[config.mk]
export PLATFORM = ihp-sg13g2
export DESIGN_NAME = addsub_accum
export DESIGN_NICKNAME = d
export VERILOG_FILES = /design/src/rtl/addsub_accum_pkg.sv /design/src/rtl/addsub_accum_core.sv /design/src/rtl/addsub_accum.sv
export SDC_FILE = /design/constraint.sdc
export NUM_CORES = 1
export LEC_CHECK = 0
export ABC_AREA = 1
export BUFFER_PORTS_ARGS = -buffer_cell sg13g2_buf_1
export CAP_MARGIN = 10
export CORE_AREA = 24 24 87 90
export DETAILED_ROUTE_END_ITERATION = 7
export DIE_AREA = 0 0 111 114
export GPL_ROUTABILITY_DRIVEN = 0
export GPL_TIMING_DRIVEN = 1
export SYNTH_ARGS = -nofsm -noshare
export SYNTH_HDL_FRONTEND = slang
export SYNTH_SLANG_ARGS = --single-unit
[constraint.sdc]
create_clock -name clk -period 1.15 [get_ports clk]
set_input_delay 0.1725 -clock clk [delete_from_list [all_inputs] [get_ports clk]]
set_output_delay 0.1725 -clock clk [all_outputs]
set_load 0.05 [all_outputs]
[src/rtl/addsub_accum_pkg.sv]
// Shared definitions for the add/subtract accumulator: the frame state
// encoding and the saturation limits. The limits are built from a width by
// helper functions, so each instance can size them to its own WIDTH.
// The saturation limits are used only when ADDSUB_SAT_EN is defined.
package addsub_accum_pkg;

  // Frame states: IDLE (empty accumulator), ACCUM (frame in progress),
  // HOLD (result presented, waiting for the consumer).
  typedef enum logic [1:0] {
    ST_IDLE  = 2'd0,
    ST_ACCUM = 2'd1,
    ST_HOLD  = 2'd2
  } state_e;

  // Width of the standard datapath instance.
  localparam int ADDSUB_WIDTH = 4;

  // Largest positive two's-complement value of a w-bit word (0111...).
  function automatic logic [31:0] sat_max_f(input int w);
    sat_max_f = (32'd1 << (w - 1)) - 32'd1;
  endfunction

  // Most negative two's-complement value of a w-bit word (1000...).
  function automatic logic [31:0] sat_min_f(input int w);
    sat_min_f = 32'd1 << (w - 1);
  endfunction

  // Saturation limits for the standard datapath width.
  localparam logic [ADDSUB_WIDTH-1:0] SAT_MAX = ADDSUB_WIDTH'(sat_max_f(ADDSUB_WIDTH));
  localparam logic [ADDSUB_WIDTH-1:0] SAT_MIN = ADDSUB_WIDTH'(sat_min_f(ADDSUB_WIDTH));

endpackage

[src/rtl/addsub_accum_core.sv]
// Combinational WIDTH-bit ripple-carry add/subtract core.
// Subtraction is a + ~b + 1: b is inverted and carry-in equals sub, so
// cout = 1 on subtract means "no borrow". Signed overflow is flagged when
// both effective operands share a sign and the sum's sign differs.
module addsub_core #(
  parameter int WIDTH = 4
) (
  input  logic [WIDTH-1:0] a,
  input  logic [WIDTH-1:0] b,
  input  logic             sub,
  output logic [WIDTH-1:0] sum,
  output logic             cout,
  output logic             ovf
);

  logic [WIDTH-1:0] b_eff;
  logic [WIDTH:0]   carry;

  // Ripple the carry bit by bit through the effective operands.
  always_comb begin
    b_eff    = b ^ {WIDTH{sub}};
    carry    = '0;
    carry[0] = sub;
    sum      = '0;
    for (int i = 0; i < WIDTH; i++) begin
      sum[i]     = a[i] ^ b_eff[i] ^ carry[i];
      carry[i+1] = (a[i] & b_eff[i]) | (carry[i] & (a[i] ^ b_eff[i]));
    end
    cout = carry[WIDTH];
    ovf  = (a[WIDTH-1] == b_eff[WIDTH-1]) && (sum[WIDTH-1] != a[WIDTH-1]);
  end

endmodule

[src/rtl/addsub_accum.sv]
// Frame accumulator around addsub_core. Operands stream in, each one is
// added to or subtracted from the running accumulator; after NUM_OPS
// operands or an operand flagged last, the result with carry, sticky
// overflow and operand count is held on the output until taken.
// Optional feature: define ADDSUB_SAT_EN to clamp the accumulator to the
// signed limits on overflow instead of wrapping.
//
// Handshakes: a transfer happens on a rising edge where valid && ready.
// in_ready depends only on state; in_valid may wait on it. out_valid rises
// with the final operand and stays high, with all result outputs frozen,
// until an edge with out_ready = 1 releases it.
module addsub_accum
  import addsub_accum_pkg::*;
#(
  parameter int WIDTH   = ADDSUB_WIDTH,
  parameter int NUM_OPS = 8
) (
  input  logic                           clk,
  input  logic                           rst,
  input  logic                           in_valid,
  output logic                           in_ready,
  input  logic [WIDTH-1:0]               in_data,
  input  logic                           in_sub,
  input  logic                           in_last,
  output logic                           out_valid,
  input  logic                           out_ready,
  output logic [WIDTH-1:0]               out_acc,
  output logic                           out_cout,
  output logic                           out_ovf,
  output logic [$clog2(NUM_OPS+1)-1:0]   out_count
);

  localparam int CW = $clog2(NUM_OPS + 1);

  state_e           state_q, state_d;
  logic [WIDTH-1:0] acc_q, acc_d;
  logic             cout_q, cout_d;
  logic             ovf_q, ovf_d;
  logic [CW-1:0]    count_q, count_d;

  logic [WIDTH-1:0] core_sum;
  logic             core_cout;
  logic             core_ovf;
  logic [WIDTH-1:0] acc_upd;
  logic [CW-1:0]    count_inc;
  logic             accept;
  logic             final_op;

  addsub_core #(.WIDTH(WIDTH)) u_core (
    .a    (acc_q),
    .b    (in_data),
    .sub  (in_sub),
    .sum  (core_sum),
    .cout (core_cout),
    .ovf  (core_ovf)
  );

`ifdef ADDSUB_SAT_EN
  localparam logic [WIDTH-1:0] SAT_MAX_W = WIDTH'(sat_max_f(WIDTH));
  localparam logic [WIDTH-1:0] SAT_MIN_W = WIDTH'(sat_min_f(WIDTH));

  // On overflow both effective operands share the accumulator's sign, which
  // is the sign of the true result, so clamp toward that side.
  always_comb begin
    acc_upd = core_sum;
    if (core_ovf) begin
      acc_upd = acc_q[WIDTH-1] ? SAT_MIN_W : SAT_MAX_W;
    end
  end
`else
  // Wrap mode: the core sum is taken modulo 2^WIDTH as is.
  always_comb begin
    acc_upd = core_sum;
  end
`endif

  // Next-state and datapath update for accept and release.
  always_comb begin
    state_d   = state_q;
    acc_d     = acc_q;
    cout_d    = cout_q;
    ovf_d     = ovf_q;
    count_d   = count_q;
    count_inc = count_q + CW'(1);
    accept    = in_valid && (state_q != ST_HOLD);
    final_op  = in_last || (count_inc == CW'(NUM_OPS));
    case (state_q)
      ST_IDLE, ST_ACCUM: begin
        if (accept) begin
          acc_d   = acc_upd;
          cout_d  = core_cout;
          ovf_d   = ovf_q | core_ovf;
          count_d = count_inc;
          state_d = final_op ? ST_HOLD : ST_ACCUM;
        end
      end
      ST_HOLD: begin
        if (out_ready) begin
          acc_d   = '0;
          cout_d  = 1'b0;
          ovf_d   = 1'b0;
          count_d = '0;
          state_d = ST_IDLE;
        end
      end
      default: begin
        state_d = ST_IDLE;
      end
    endcase
  end

  // State and result registers; reset discards any partial frame.
  always_ff @(posedge clk or posedge rst) begin
    if (rst) begin
      state_q <= ST_IDLE;
      acc_q   <= '0;
      cout_q  <= 1'b0;
      ovf_q   <= 1'b0;
      count_q <= '0;
    end else begin
      state_q <= state_d;
      acc_q   <= acc_d;
      cout_q  <= cout_d;
      ovf_q   <= ovf_d;
      count_q <= count_d;
    end
  end

  assign in_ready  = (state_q != ST_HOLD);
  assign out_valid = (state_q == ST_HOLD);
  assign out_acc   = acc_q;
  assign out_cout  = cout_q;
  assign out_ovf   = ovf_q;
  assign out_count = count_q;

endmodule
==> flow_metrics.env <==
export IMPL_hp_class="input pin to flip-flop"
export IMPL_overflow=0
export IMPL_grt_pass1_vias=660
export IMPL_num_rows=16
export IMPL_synthTopCellsByArea="dfrbpq_1 48%, inv_1 7.5%, a21oi_1 6.6%"
export IMPL_cts_buffers=3
export IMPL_synth_top_area_share_pct=47.6
export IMPL_cts_hold_buf=0
export IMPL_drt_antenna_violating_nets=0
export IMPL_reg2reg_depth=9
export IMPL_syn_cell_area_mm2=0.00124
export IMPL_final_cell_count_no_fill=117
export IMPL_synth_area_leader_cell="dfrbpq_1"
export IMPL_power_density_mw_per_mm2=1290
export IMPL_postCtsSetupBuffers=0
export IMPL_dieArea_mm2=0.0127
export IMPL_required_ns=1.20
export IMPL_final_max_slew_viol_count=0
export IMPL_cts_root_buf="buf_2"
export IMPL_status="finished, final reports clean"
export IMPL_fp_coreArea_mm2=0.00380
export IMPL_end_kind="flip-flop"
export IMPL_setup_violations=0
export IMPL_num_vias=607
export IMPL_syn_area_per_cell_um2=13.9
export IMPL_layout_min_cycle_time_ns=1.01
export IMPL_max_slew_margin_pct=91.0
export IMPL_die_x_um=111
export IMPL_r2r_start="state_q[1]"
export IMPL_dr_first_iter_drc_count=30
export IMPL_worstPathArrival_ns=1.06
export IMPL_clk_latency_ns=0.17
export IMPL_min_period_over_period_pct=87.8
export IMPL_grt_pass1_wl_mm=4.10
export IMPL_whs_ns=0.206
export IMPL_fin_nets=129
export IMPL_cp_start_kind="flip-flop"
export IMPL_grt_max_degree=8
export IMPL_cap_violations=0
export IMPL_io_buffer_count=21
export IMPL_layout_drive_gt1_share_pct=12.8
export IMPL_fp_dieH_um=114
export IMPL_synth_cells=89
export IMPL_placedCellCount=114
export IMPL_antenna_found_initial=0
export IMPL_multi_input_area_um2=537
export IMPL_clockBufferDepth=2
export IMPL_avgRoutedWirePerCell_um=21.5
export IMPL_io_pins=22
export IMPL_nWellTaps=0
export IMPL_rsz0062_at_grt="false"
export IMPL_first_pass_iters=4
export IMPL_ys_ff_latch=12
export IMPL_routed_wl_mm=2.52
export IMPL_p_leak_nw=149
export IMPL_drv_fanout=0
export IMPL_grt_usage_pct=3.06
export IMPL_path_class="flip-flop to flip-flop"
export IMPL_antenna_cells=0
export IMPL_ir_drop_uv=9640
export IMPL_final_setup_skew_ns=0.00142
export IMPL_start_util_pct=32.5
export IMPL_seq_area_um2=588
export IMPL_setup_tns_ns=0
export IMPL_synth_nets=99
export IMPL_ys_seq_area_share_pct=47.6
export IMPL_drc=0
export IMPL_yosysWarnings=1
export IMPL_r2r_end="out_ovf"
export IMPL_htreeDepth=1
export IMPL_worst_pin_slew_ns=0.226
export IMPL_clock_sinks=12
export IMPL_crit_start="state_q[1]"
export IMPL_hold_viol=0
export IMPL_hp_start="in_last"
export IMPL_nFillCells=261
export IMPL_ys_types=16
export IMPL_via_per_inst=5.19
export IMPL_dpl_hpwl_mm=2.19
export IMPL_cts_tree="done"
export IMPL_path_clk_slew_ns=0.07
export IMPL_area_growth_pct=17.6
export IMPL_cp_max_fo=6
export IMPL_crit_end="out_ovf"
export IMPL_fmax_mhz=990
export IMPL_rrSetupSlack_ns=0.14
-- layout by cell type, fill, tap and decap left out --
master and count:
nand3_1 3, nand2b_2 1, dfrbpq_1 12, inv_4 1, inv_1 17, o21ai_1 9, nor2b_2 2, nand2b_1 1
nor2_2 5, nor2_1 6, buf_2 4, buf_1 24, nand3b_1 1, a21oi_1 9, xnor2_1 4, nor2b_1 3
nand2_1 9, inv_2 2, nor3_1 4
-- synthesized netlist by cell type, drive strengths merged --
library cell  count
nor2             11
xnor2             4
inv              20
nor3              4
dfrbpq           12
nand3             3
nand2b            2
nand2             9
nor2b             5
nand3b            1
a21oi             9
o21ai             9
-- cell type report --
cell class	instances	area share, %
clock buffer	3	1.87
inverter	20	8.11
multi-input combinational	57	37.0
sequential	12	40.4
timing repair buffer	25	12.6
-- per-stage QoR --
step	total power, mW	cell area, um2	setup WS [ns]	util [%]
finish	1.87	1450	0.140	38.2
global route	2.00	1450	0.0266	38.2
CTS	1.89	1450	0.0884	38.1
detailed placement	1.76	1420	0.0481	37.4
global placement	1.74	1420	0.0926	37.4
floorplan	1.55	1240	0.0165	-
-- sequential cells by signal, indices dropped and copies added (netlist names) --
signal and cells:
out_cout 1, out_count 4, out_acc 4, out_ovf 1, state_q 2
-- worst min-delay path by stage --
stage | end | slack, ns | cells past startpoint
CTS | state_q[0] | 0.20 | 4
finish | state_q[0] | 0.21 | 4
detailed placement | out_acc[0] | 0.29 | 2
global placement | out_acc[0] | 0.28 | 2
global route | out_acc[0] | 0.20 | 3
floorplan | state_q[0] | 0.28 | 2
-- routing by layer --
| metal | global-route usage (%) | wire length, um | up-vias |
|---|---|---|---|
| Metal1 | - | - | 344 |
| Metal2 | 7.56 | 1320 | 257 |
| Metal3 | 5.03 | 1180 | 6 |
| Metal4 | 0 | 16 | 0 |
| Metal5 | 0 | 0 | - |
-- power by group --
group | internal (mW) | switching (mW)
sequential | 0.815 | 0.0773
combinational | 0.243 | 0.600
clock | 0.0522 | 0.0816
total | 1.11 | 0.759
-- kinds of logic after synthesis --
| family | count (synthesis) | synth area share, % |
|---|---|---|
| compound gates | 18 | 13.2 |
| simple gates | 35 | 25.3 |
| flops | 12 | 47.6 |
| buf+inv | 20 | 9.25 |
| xor+xnor | 4 | 4.70 |
-- worst max-delay path, cell delays in order, from the launching register on --
cell,delay (ns)
dfrbpq_1,0.22
inv_2,0.04
nor2_2,0.09
inv_4,0.05
nor2_2,0.10
nor2_2,0.08
inv_2,0.07
nor2b_1,0.11
nand2_1,0.06
a21oi_1,0.07
-- repair_timing --
item                                    4_1_cts  5_1_grt
endpoints found under the setup margin        0        1
endpoints found under the hold margin         0        0
resized for setup                             0        1
(Power assumes the default switching activity.)
